## src/rtl/seq_chunk_adder_pkg.sv

```systemverilog
// Shared types and elaboration helpers for seq_chunk_adder.
package seq_chunk_adder_pkg;

  typedef enum logic [1:0] {
    IDLE = 2'd0,
    RUN  = 2'd1,
    DONE = 2'd2
  } state_e;

  function automatic int unsigned nchunk(input int unsigned width, input int unsigned chunk);
    return width / chunk;
  endfunction

  // Index register needs at least one bit even when a single chunk covers the word.
  function automatic int unsigned idx_width(input int unsigned width, input int unsigned chunk);
    int unsigned n;
    n = width / chunk;
    return (n > 1) ? $clog2(n) : 1;
  endfunction

endpackage

```

## src/rtl/seq_chunk_adder_rca_chunk.sv

```systemverilog
// Combinational CHUNK-bit ripple-carry adder made of full adders.
module rca_chunk #(
  parameter int unsigned CHUNK = 4
) (
  input  logic [CHUNK-1:0] x,
  input  logic [CHUNK-1:0] y,
  input  logic             ci,
  output logic [CHUNK-1:0] s,
  output logic             co
);

  logic [CHUNK:0] c;

  always_comb begin
    c    = '0;
    s    = '0;
    c[0] = ci;
    for (int unsigned i = 0; i < CHUNK; i++) begin
      s[i]   = x[i] ^ y[i] ^ c[i];
      c[i+1] = (x[i] & y[i]) | (c[i] & (x[i] ^ y[i]));
    end
    co = c[CHUNK];
  end

endmodule

```

## src/rtl/seq_chunk_adder.sv

```systemverilog
// Multi-cycle WIDTH-bit adder, CHUNK bits per clock, valid/ready on both sides.
// Optional subtract support is enabled by defining SEQ_ADD_SUB_EN.
module seq_chunk_adder
  import seq_chunk_adder_pkg::*;
#(
  parameter int unsigned WIDTH = 16,
  parameter int unsigned CHUNK = 4
) (
  input  logic             clk,
  input  logic             rst_n,
  input  logic             in_valid,
  output logic             in_ready,
  input  logic [WIDTH-1:0] a,
  input  logic [WIDTH-1:0] b,
  input  logic             cin,
  input  logic             sub,
  output logic             out_valid,
  input  logic             out_ready,
  output logic [WIDTH-1:0] sum,
  output logic             cout,
  output logic             ovf
);

  localparam int unsigned NCHUNK = nchunk(WIDTH, CHUNK);
  localparam int unsigned IDXW   = idx_width(WIDTH, CHUNK);
  localparam logic [IDXW-1:0] IDX_LAST = IDXW'(NCHUNK - 1);

  if (CHUNK < 1 || CHUNK > WIDTH || (WIDTH % CHUNK) != 0) begin : g_bad_chunk
    $error("seq_chunk_adder: CHUNK must be in 1..WIDTH and divide WIDTH");
  end

  state_e            state_q;
  logic              in_ready_q, out_valid_q, cout_q, ovf_q, carry_q;
  logic [WIDTH-1:0]  a_q, b_q, sum_q, sum_d, b_eff;
  logic [IDXW-1:0]   idx_q;
  logic              c_init;
  logic [CHUNK-1:0]  x_s, y_s, s_s;
  logic              co_s;

`ifdef SEQ_ADD_SUB_EN
  assign b_eff  = sub ? ~b : b;
  assign c_init = sub ? 1'b1 : cin;
`else
  logic unused_sub;
  assign unused_sub = sub;
  assign b_eff      = b;
  assign c_init     = cin;
`endif

  assign x_s = a_q[idx_q*CHUNK +: CHUNK];
  assign y_s = b_q[idx_q*CHUNK +: CHUNK];

  rca_chunk #(.CHUNK(CHUNK)) u_rca (
    .x  (x_s),
    .y  (y_s),
    .ci (carry_q),
    .s  (s_s),
    .co (co_s)
  );

  always_comb begin
    sum_d = sum_q;
    sum_d[idx_q*CHUNK +: CHUNK] = s_s;
  end

  // DONE spends its first cycle raising out_valid and capturing cout/ovf from the final carry.
  always_ff @(posedge clk) begin
    if (!rst_n) begin
      state_q     <= IDLE;
      in_ready_q  <= 1'b0;
      out_valid_q <= 1'b0;
      sum_q       <= '0;
      cout_q      <= 1'b0;
      ovf_q       <= 1'b0;
      a_q         <= '0;
      b_q         <= '0;
      carry_q     <= 1'b0;
      idx_q       <= '0;
    end else begin
      case (state_q)
        IDLE: begin
          in_ready_q <= 1'b1;
          if (in_valid && in_ready_q) begin
            a_q        <= a;
            b_q        <= b_eff;
            carry_q    <= c_init;
            idx_q      <= '0;
            in_ready_q <= 1'b0;
            state_q    <= RUN;
          end
        end
        RUN: begin
          sum_q   <= sum_d;
          carry_q <= co_s;
          if (idx_q == IDX_LAST) begin
            idx_q   <= '0;
            state_q <= DONE;
          end else begin
            idx_q <= idx_q + 1'b1;
          end
        end
        DONE: begin
          if (!out_valid_q) begin
            out_valid_q <= 1'b1;
            cout_q      <= carry_q;
            ovf_q       <= (a_q[WIDTH-1] == b_q[WIDTH-1]) & (sum_q[WIDTH-1] != a_q[WIDTH-1]);
          end else if (out_ready) begin
            out_valid_q <= 1'b0;
            in_ready_q  <= 1'b1;
            state_q     <= IDLE;
          end
        end
        default: state_q <= IDLE;
      endcase
    end
  end

  assign in_ready  = in_ready_q;
  assign out_valid = out_valid_q;
  assign sum       = sum_q;
  assign cout      = cout_q;
  assign ovf       = ovf_q;

endmodule
```

## config.mk

```make
export PLATFORM = asap7
export DESIGN_NAME = seq_chunk_adder
export DESIGN_NICKNAME = d
export VERILOG_FILES = /design/src/rtl/seq_chunk_adder_pkg.sv /design/src/rtl/seq_chunk_adder_rca_chunk.sv /design/src/rtl/seq_chunk_adder.sv
export SDC_FILE = /design/constraint.sdc
export NUM_CORES = 1
export LEC_CHECK = 0
export BUFFER_PORTS_ARGS = -buffer_cell BUFx2_ASAP7_75t_R
export CAP_MARGIN = 25
export CORE_MARGIN = 1
export CORE_UTILIZATION = 50
export CORNER = TC
export DETAILED_ROUTE_END_ITERATION = 16
export PLACE_DENSITY = 0.77
export SETUP_SLACK_MARGIN = 2.0
export SLEW_MARGIN = 10
export SYNTH_ARGS = -nofsm -noshare
export SYNTH_HDL_FRONTEND = slang
export SYNTH_SLANG_ARGS = --single-unit
```

## constraint.sdc

```tcl
# times in ps, capacitances in fF
create_clock -name clk -period 420 [get_ports clk]
set_input_delay 105 -clock clk [delete_from_list [all_inputs] [get_ports clk]]
set_output_delay 105 -clock clk [all_outputs]
set_load 5 [all_outputs]
```

# After elaboration in Yosys (flattened, before gate mapping)
# Cells that the tools add are included.
# Widths: inputs -> output; s select.
dict set report op_classes {
  order_cmp 0
  addsub 2
  n_bitwise 22
  n_mux 17
  eq_ne 9
  n_reduce_logical 9
  shift 4
  multipliers 0
  div_mod_pow 0
}
# cell count
set op_table {}
lappend op_table {{$neg 4->34} 1}
lappend op_table {{$shift 4x34->16 const A} 1}
lappend op_table {{$shiftx 4x34->16} 1}
lappend op_table {{$shiftx 16x5->4} 2}
lappend op_table {{$bwmux 16} 1}
lappend op_table {{$mux 2} 6}
lappend op_table {{$and 1x1->1} 9}
lappend op_table {{$ne 2x2->1 const B} 4}
lappend op_table {{$xor 1x1->1} 8}
lappend op_table {{$mux 1} 6}
lappend op_table {{$pmux 2 s3} 1}
lappend op_table {{$reduce_and 2->1} 3}
lappend op_table {{$eq 2x2->1 const B} 2}
lappend op_table {{$or 1x1->1} 4}
lappend op_table {{$pmux 1 s2} 2}
lappend op_table {{$pmux 2 s2} 1}
lappend op_table {{$reduce_and 4->1} 1}
lappend op_table {{$reduce_bool 2->1} 2}
lappend op_table {{$reduce_and 3->1} 1}
lappend op_table {{$add 2x1->2 const B} 1}
lappend op_table {{$eq 2x1->1 const B} 1}
lappend op_table {{$logic_not 2->1} 1}
lappend op_table {{$eq 1x1->1} 1}
lappend op_table {{$logic_and 1x1->1} 1}
lappend op_table {{2 further kinds} 2}
dict set report word_totals {
  n_memories 0
  output_inout_bits 20
  in_bits 38
  register_bits 57
  latchBits 0
  ramBits 0
  mem_bits_ro 0
}

# Depth between registers and ports, before layout
# Gate-level depths: netlist of the first run.
dict set report logic_depth {
  ltp_word 11
  ltp_mapped 16
}

# By module
# From an unflattened synthesis of the first run, not the netlist that was laid out.
dict set report hier_totals {
  cells_unflattened 301
  area_unflattened_um2 38.652
}
# module area_each_um2 n_inst cells_per_inst seq_area_each_um2
set modules_own_cells {}
lappend modules_own_cells {seq_chunk_adder 37.252 1 289 16.621}
lappend modules_own_cells {rca_chunk 1.400 1 12 0.000}

# Least setup slack after synthesis of the first run
# No wires, ideal clock.
dict set report synth_timing {
  kind {register to register}
  startpoint {reg idx_q[1]}
  endpoint {reg sum_q[11], in the netlist sum[11]}
  path_buffers 2
  path_stages_with_launch 15
  setup_time_ps 20.2
  arrival_ps 403.3
  slack_ps -3.5
  path_cell_list {DFFHQNx1 -> BUFx3 -> INVx2 -> BUFx2 -> AO21x1 -> OR2x2 -> OA21x2 -> FAx1 -> FAx1 -> INVx1 -> FAx1 -> INVx1 -> FAx1 -> INVx1 -> OA211x2}
}
dict set report synth_via {
  elab_chain_len 11
  word_cells_on_any_way 23
}
# item line_no
set synth_rtl {}
lappend synth_rtl {{start, declared} seq_chunk_adder.sv:35} ;# logic [IDXW-1:0] idx_q;
lappend synth_rtl {{start signal, assigned} seq_chunk_adder.sv:99} ;# idx_q <= idx_q + 1'b1;
lappend synth_rtl {{$shiftx 16x5->4, on equally long branches} {seq_chunk_adder.sv:50, seq_chunk_adder.sv:51}}
lappend synth_rtl {{$xor 1x1->1} {seq_chunk_adder_rca_chunk.sv:19, seq_chunk_adder_rca_chunk.sv:20}}
lappend synth_rtl {{$and 1x1->1} seq_chunk_adder_rca_chunk.sv:20} ;# c[i+1] = (x[i] & y[i]) | (c[i] & (x[i] ^ y[i]));
lappend synth_rtl {{$or 1x1->1} seq_chunk_adder_rca_chunk.sv:20}
lappend synth_rtl {{$and 1x1->1} seq_chunk_adder_rca_chunk.sv:20}
lappend synth_rtl {{$or 1x1->1} seq_chunk_adder_rca_chunk.sv:20}
lappend synth_rtl {{$and 1x1->1} seq_chunk_adder_rca_chunk.sv:20}
lappend synth_rtl {{$or 1x1->1} seq_chunk_adder_rca_chunk.sv:20}
lappend synth_rtl {{$xor 1x1->1} seq_chunk_adder_rca_chunk.sv:19} ;# s[i] = x[i] ^ y[i] ^ c[i];
lappend synth_rtl {{$shiftx 4x34->16} seq_chunk_adder.sv:63} ;# sum_d[idx_q*CHUNK +: CHUNK] = s_s;
lappend synth_rtl {{$bwmux 16 *} seq_chunk_adder.sv:63}
lappend synth_rtl {{end signal, assigned} seq_chunk_adder.sv:93} ;# sum_q <= sum_d;
lappend synth_rtl {{end, declared} seq_chunk_adder.sv:34} ;# logic [WIDTH-1:0] a_q, b_q, sum_q, sum_d, b_eff;
# Mark *: on every way between the ends. The rest lies on a longest branch, timed or not.
# A chain may end at the register's enable or synchronous reset.

# Worst setup path after layout of the first run
dict set report layout_timing {
  startpoint {reg idx_q[1]}
  endpoint {reg sum_q[15], in the netlist sum[15]}
}
# The elaborated chain is that of the path after synthesis.

==> results_dict.tcl, run 1 <==
set metrics [dict create \
    hold_depth 2 \
    cp-start-kind "flip-flop" \
    layout_commonest_cell "BUFx2" \
    status "finished, final reports clean" \
    io_pins 58 \
    rrSetupSlack_ps 8 \
    grt_use_total_pct 7.95 \
    cts_root_buffer "BUFx2" \
    grt_pass1_vias 2617 \
    drtIter0Drc 101 \
    max_slew_margin_pct 47.1 \
    drt_wl_total_um 691 \
    critPathKind "flip-flop to flip-flop" \
    use_m4_pct 4.48 \
    top_usage_layer "M2" \
    fin_worst_skew_ps 5.74 \
    finalCritPeriodShare_pct 98.2 \
    synth-seq-cells 57 \
    fin_crit_ps 412 \
    avgSynthCellArea_um2 0.130 \
    die_height_um 10.8 \
    reg2reg_depth 13 \
    setup_viol 0 \
    htreeDepth 3 \
    syn_inst 296 \
    num_rows 32 \
    fin_nets 391 \
    rsz0062_at_grt "yes" \
    hold_start "a[6]" \
    power_density_mw_per_mm2 8200 \
    power_uw 369 \
    crit_slowest_cell "DFFHQNx2" \
    place_area_um2 43.2 \
    drv_slew 0 \
    min_path_type "input port to flip-flop" \
    post-place-cells 401 \
    hold_violations 0 \
    first_pass_iters 4 \
    clock_sinks 57 \
    clkTransAtPathRegs_ps 31 \
    drive_above_1_share_pct 45.9 \
    vdd_drop_max_uv 1950 \
    fmax_mhz 2430 \
    ant_nets 0 \
    final_area_um2 45.0 \
    core_area_um2 75.1 \
    max_stage_delay_ps 83 \
    holdPathEnd "a_q[6]$_SDFFE_PN0P_" \
    yosys_warnings 1 \
    portBuffers 56 \
    hpwlAfterDp_um 500 \
    fp.dieW_um 10.8 \
    r2r-end "sum[15]$_SDFFE_PN0P_" \
    fp.dieArea_um2 116 \
    gr-usage-m3_pct 14.9 \
    cpMostUsedCell "FAx1" \
    syn_nets 338 \
    drc 0 \
    clk_path_buf_depth 2 \
    initial_core_util_pct 51.2 \
    area_growth_pct 16.9 \
    cts_tree "done" \
    crit_path_max_fanout 8 \
    path_cells "AND2x2, AO21x1, OR2x2, OA21x2, FAx1, FAx1, INVx1, FAx1, INVx1, FAx1, BUFx3, NAND2x1, OA211x2" \
    final_cells 417 \
    required_ps 467 \
    r2r-start "idx_q[1]$_SDFFE_PN0P_" \
    cp_data_arrival_time_ps 460 \
    tightest_slew_ps 169 \
    antenna_cells 0 \
    grt_overflow 0 \
    grt_max_degree 58 \
    via_count 2649 \
    viasPerCell 6.35 \
    ys_types 20 \
    post_drt_wl_per_cell_um 1.66 \
    place.gp.congestion 0.529 \
    drv_cap 0 \
    p_leak_nw 41.9 \
    layout_common_cells "BUFx2, OA211x2, DFFHQNx1" \
    grt_pass1_wl_um 1170 \
    end_kind "flip-flop" \
    clock_latency_ps 61 \
    seq_area_frac_synth_pct 43.2 \
    numCtsBuffers 9 \
    grt.m2_usage_pct 17.5 \
    syn_area_um2 38.5 \
]
==> worst max-delay path by stage <==
stage | endpoint | start | slack, ps | cells past startpoint
global placement | sum[7]$_SDFFE_PN0P_ | idx_q[1]$_SDFFE_PN0P_ | 6 | 13
detailed placement | sum[3]$_SDFFE_PN0P_ | idx_q[1]$_SDFFE_PN0P_ | -2 | 13
finish | sum[15]$_SDFFE_PN0P_ | idx_q[1]$_SDFFE_PN0P_ | 8 | 13
floorplan | sum[11]$_SDFFE_PN0P_ | idx_q[1]$_SDFFE_PN0P_ | 7 | 13
CTS | sum[7]$_SDFFE_PN0P_ | idx_q[1]$_SDFFE_PN0P_ | 3 | 13
global route | sum[15]$_SDFFE_PN0P_ | idx_q[1]$_SDFFE_PN0P_ | -7 | 13
==> final cells by class <==
type / count / area [µm²]
clock buffers: 15 / 1.62
well taps: 64 / 1.87
multi-input cells: 178 / 18.2
flip-flops and latches: 57 / 16.6
fillers: 418 / 30.2
inverters: 38 / 1.72
repair buffers: 65 / 4.87
==> cell usage after synthesis <==
cell type	n	area, µm²
BUFx3	6	0.525
OR2x2	8	0.700
BUFx2	15	1.09
BUFx6f	2	0.292
AO21x1	13	1.14
OA211x2	56	6.53
INVx1	36	1.57
AND4x1	4	0.408
FAx1	4	0.816
OAI21x1	7	0.816
OR4x1	6	0.612
DFFHQNx1	57	16.6
AOI211x1	1	0.175
OA21x2	7	0.714
OR5x1	1	0.117
NAND2x1	55	4.81
INVx2	2	0.117
OR3x1	2	0.175
AND2x2	7	0.612
AND3x1	7	0.612
==> worst max-delay path: cells and delay by family (launching register included) <==
family,cells,cell delay (ps)
adder cells (fa/ha/maj),4,119
flip-flops,1,83
AO/OA/AOI/OAI,3,69
AND/OR/NAND/NOR,3,66
buffers and inverters,3,62
==> metrics by stage <==
| stage | worst slack [ps] | hold slack [ps] | util (%) | TNS [ps] |
|---|---|---|---|---|
| after floorplan | 6.52 | 68.8 | - | 0 |
| after global placement | 5.72 | 74.7 | 57.5 | 0 |
| after detailed placement | -1.98 | 75.5 | 57.5 | -4.37 |
| after CTS | 2.72 | 69.6 | 59.7 | 0 |
| after global routing | -7.14 | 64.3 | 59.8 | -11.3 |
| final | 7.76 | 70.5 | 59.8 | 0 |
==> flip-flops by register name, summed over array words and instances, names as in the netlist <==
| name | flops |
|---|---|
| state_q | 2 |
| idx_q | 2 |
| a_q | 16 |
| cout | 1 |
| in_ready | 1 |
| ovf | 1 |
| carry_q | 1 |
| out_valid | 1 |
| b_q | 16 |
| sum | 16 |
==> repair_timing <==
| action | 4_1_cts | 5_1_grt |
|---|---|---|
| endpoints found under the hold margin | 0 | 0 |
| hold buffers | 0 | 0 |
| resized for setup | 1 | 2 |
| gates cloned | 0 | 0 |
| endpoints found under the setup margin | 4 | 5 |
| pin swaps | 0 | 1 |
| setup buffers | 0 | 1 |
==> routing by layer <==
layer	routed length, µm	share of wire, %	vias to the layer above
M7	0	0	-
M6	0	0	0
M5	23	3.3	0
M4	73	11	32
M3	318	46	143
M2	276	40	1374
M1	-	-	1100
==> cells by family after synthesis <==
family | Yosys count | share of synthesized area [%]
simple gates | 90 | 20.9
compound gates | 84 | 24.4
buf+inv | 61 | 9.36
flops | 57 | 43.2
fa+ha+maj | 4 | 2.12
==> power by group <==
group          switching (mW)  internal (mW)  leakage (nW)
Combinational          0.0326         0.0318          27.2
Clock                  0.0576         0.0639          1.94
Sequential            0.00865          0.174          12.7
(Power assumes the default switching activity.)
==> run 2: changes to the inputs <==
--- a/config.mk
+++ b/config.mk
@@ -8,10 +8,11 @@
 export BUFFER_PORTS_ARGS = -buffer_cell BUFx2_ASAP7_75t_R
 export CAP_MARGIN = 25
 export CORE_MARGIN = 1
-export CORE_UTILIZATION = 50
+export CORE_UTILIZATION = 52
 export CORNER = TC
+export CTS_BUF_LIST = BUFx8_ASAP7_75t_R
 export DETAILED_ROUTE_END_ITERATION = 16
-export PLACE_DENSITY = 0.77
+export PLACE_DENSITY = 0.8
 export SETUP_SLACK_MARGIN = 2.0
 export SLEW_MARGIN = 10
 export SYNTH_ARGS = -nofsm -noshare
==> run 2 against run 1 <==
  * First-iteration DRC count shrank 24%
  * Sequential share of layout area shrank 0.42 points
  * Core utilization grew 3.8 points
  * Clock power grew 28%
  * Combinational power is essentially flat
  * Flip-flop and latch count is the same
  * Worst hold slack gained 5.5 ps
  * Non-clock buffer count shrank 1
  * Wire length shrank 2.6%
  * Die area shrank 3.1%
  * Critical endpoint unchanged
  * Largest cell class unchanged
==> results_dict.tcl, run 2 (synthesis results as in run 1) <==
set metrics [dict create \
    fp.dieW_um 10.6 \
    path_cells "AND2x2, AO21x1, OR2x2, OA21x2, FAx1, FAx1, INVx1, FAx1, INVx1, FAx1, BUFx3, NAND2x1, OA211x2" \
    post_drt_wl_per_cell_um 1.62 \
    cp_data_arrival_time_ps 444 \
    drtIter0Drc 77 \
    grt_max_degree 58 \
    crit_path_max_fanout 8 \
    power_density_mw_per_mm2 8910 \
    finalCritPeriodShare_pct 96.4 \
    rsz0062_at_grt "yes" \
    num_rows 31 \
    io_pins 58 \
    initial_core_util_pct 53.9 \
    area_growth_pct 18.2 \
    cp-start-kind "flip-flop" \
    clock_latency_ps 52 \
    max_slew_margin_pct 49.3 \
    p_leak_nw 42.7 \
    clock_sinks 57 \
    crit_slowest_cell "DFFHQNx2" \
    die_height_um 10.6 \
    setup_viol 0 \
    htreeDepth 3 \
    first_pass_iters 3 \
    drive_above_1_share_pct 45.9 \
    fin_crit_ps 405 \
    antenna_cells 0 \
    clk_path_buf_depth 2 \
    cts_tree "done" \
    drt_wl_total_um 673 \
    post-route-util_pct 63.7 \
    drv_cap 0 \
    drv_slew 0 \
    ant_nets 0 \
    grt_pass1_wl_um 1100 \
    critPathKind "flip-flop to flip-flop" \
    core_area_um2 71.4 \
    fin_nets 390 \
    hold_violations 0 \
    grt_use_total_pct 7.56 \
    fp.dieArea_um2 112 \
    cpMostUsedCell "FAx1" \
    portBuffers 56 \
    status "finished, final reports clean" \
    hpwlAfterDp_um 470 \
    end_kind "flip-flop" \
    final_cells 415 \
    setup-tns-final_ps 0 \
    place.gp.congestion 0.528 \
    place_area_um2 43.1 \
    numCtsBuffers 9 \
    cts_root_buffer "BUFx8" \
    grt_pass1_vias 2562 \
    post-place-cells 399 \
    tightest_slew_ps 162 \
    clkTransAtPathRegs_ps 15 \
    vdd_drop_max_uv 2720 \
    via_count 2666 \
    final_area_um2 45.5 \
    drc 0 \
    required_ps 459 \
    min_path_type "flip-flop to flip-flop" \
    max_stage_delay_ps 77 \
    fmax_mhz 2470 \
    fin_worst_skew_ps 3.50 \
    viasPerCell 6.42 \
    layout_common_cells "OA211x2, DFFHQNx1, BUFx2" \
    grt_overflow 0 \
]
==> run 2: cell types whose count changed in the layout (fill, tap and decap cells not counted), sizes merged <==
cell  change
BUF       -5
INV       +5
==> run 2: final timing paths <==
path | end | depth (start not counted) | slack [ps] | from
worst max-delay path | sum[15]$_SDFFE_PN0P_ | 13 | 15 | idx_q[1]$_SDFFE_PN0P_
worst min-delay path | cout$_SDFFE_PN0P_ | 2 | 76 | cout$_SDFFE_PN0P_
worst max register to register | sum[15]$_SDFFE_PN0P_ | 13 | 15 | idx_q[1]$_SDFFE_PN0P_
worst min register to register | cout$_SDFFE_PN0P_ | 2 | 76 | cout$_SDFFE_PN0P_
==> run 2: layer usage <==
metal / vias to the layer above / routed length [µm] / global-route usage (%)
M7: - / 0 / 0
M6: 0 / 0 / 0
M5: 0 / 25 / 2.72
M4: 30 / 71 / 3.81
M3: 148 / 314 / 13.7
M2: 1389 / 262 / 17.2
M1: 1099 / - / -
==> run 2: final cells by class <==
cell class,count,area (µm²)
well taps,62,1.81
inverters,38,1.72
repair buffers,64,4.78
clock buffers,11,1.92
flip-flops and latches,57,16.6
fillers,402,26.0
clock inverters,5,0.350
multi-input cells,178,18.2
==> run 2: metrics by stage <==
stage          hold WS (ps)  setup WS, ps  power (mW)
3_5_place_dp           76.0          5.58       0.253
5_1_grt                77.6          1.41       0.415
4_1_cts                76.5          7.80       0.405
2_1_floorplan          68.8          6.52       0.241
6_report               76.0          15.0       0.405
3_3_place_gp           74.8          10.1       0.253
==> run 2: where the power goes <==
part	leakage, nW	switching (mW)	internal (mW)	total [mW]
registers	12.7	0.00868	0.176	0.185
logic	27.0	0.0325	0.0316	0.0641
clock network	2.98	0.0639	0.0923	0.156
==> run 2: repair_timing <==
item / CTS / global route
setup buffers: 0 / 0
hold buffers: 0 / 0
setup endpoints to repair: 0 / 5
resized for setup: 0 / 3
==> run 2: worst max-delay path, delay by kind of cell, from the launching register on <==
family                   cells  cell delay, ps
buffers and inverters        3              61
AO/OA/AOI/OAI                3              69
flip-flops                   1              77
AND/OR/NAND/NOR              3              65
adder cells (fa/ha/maj)      4             118
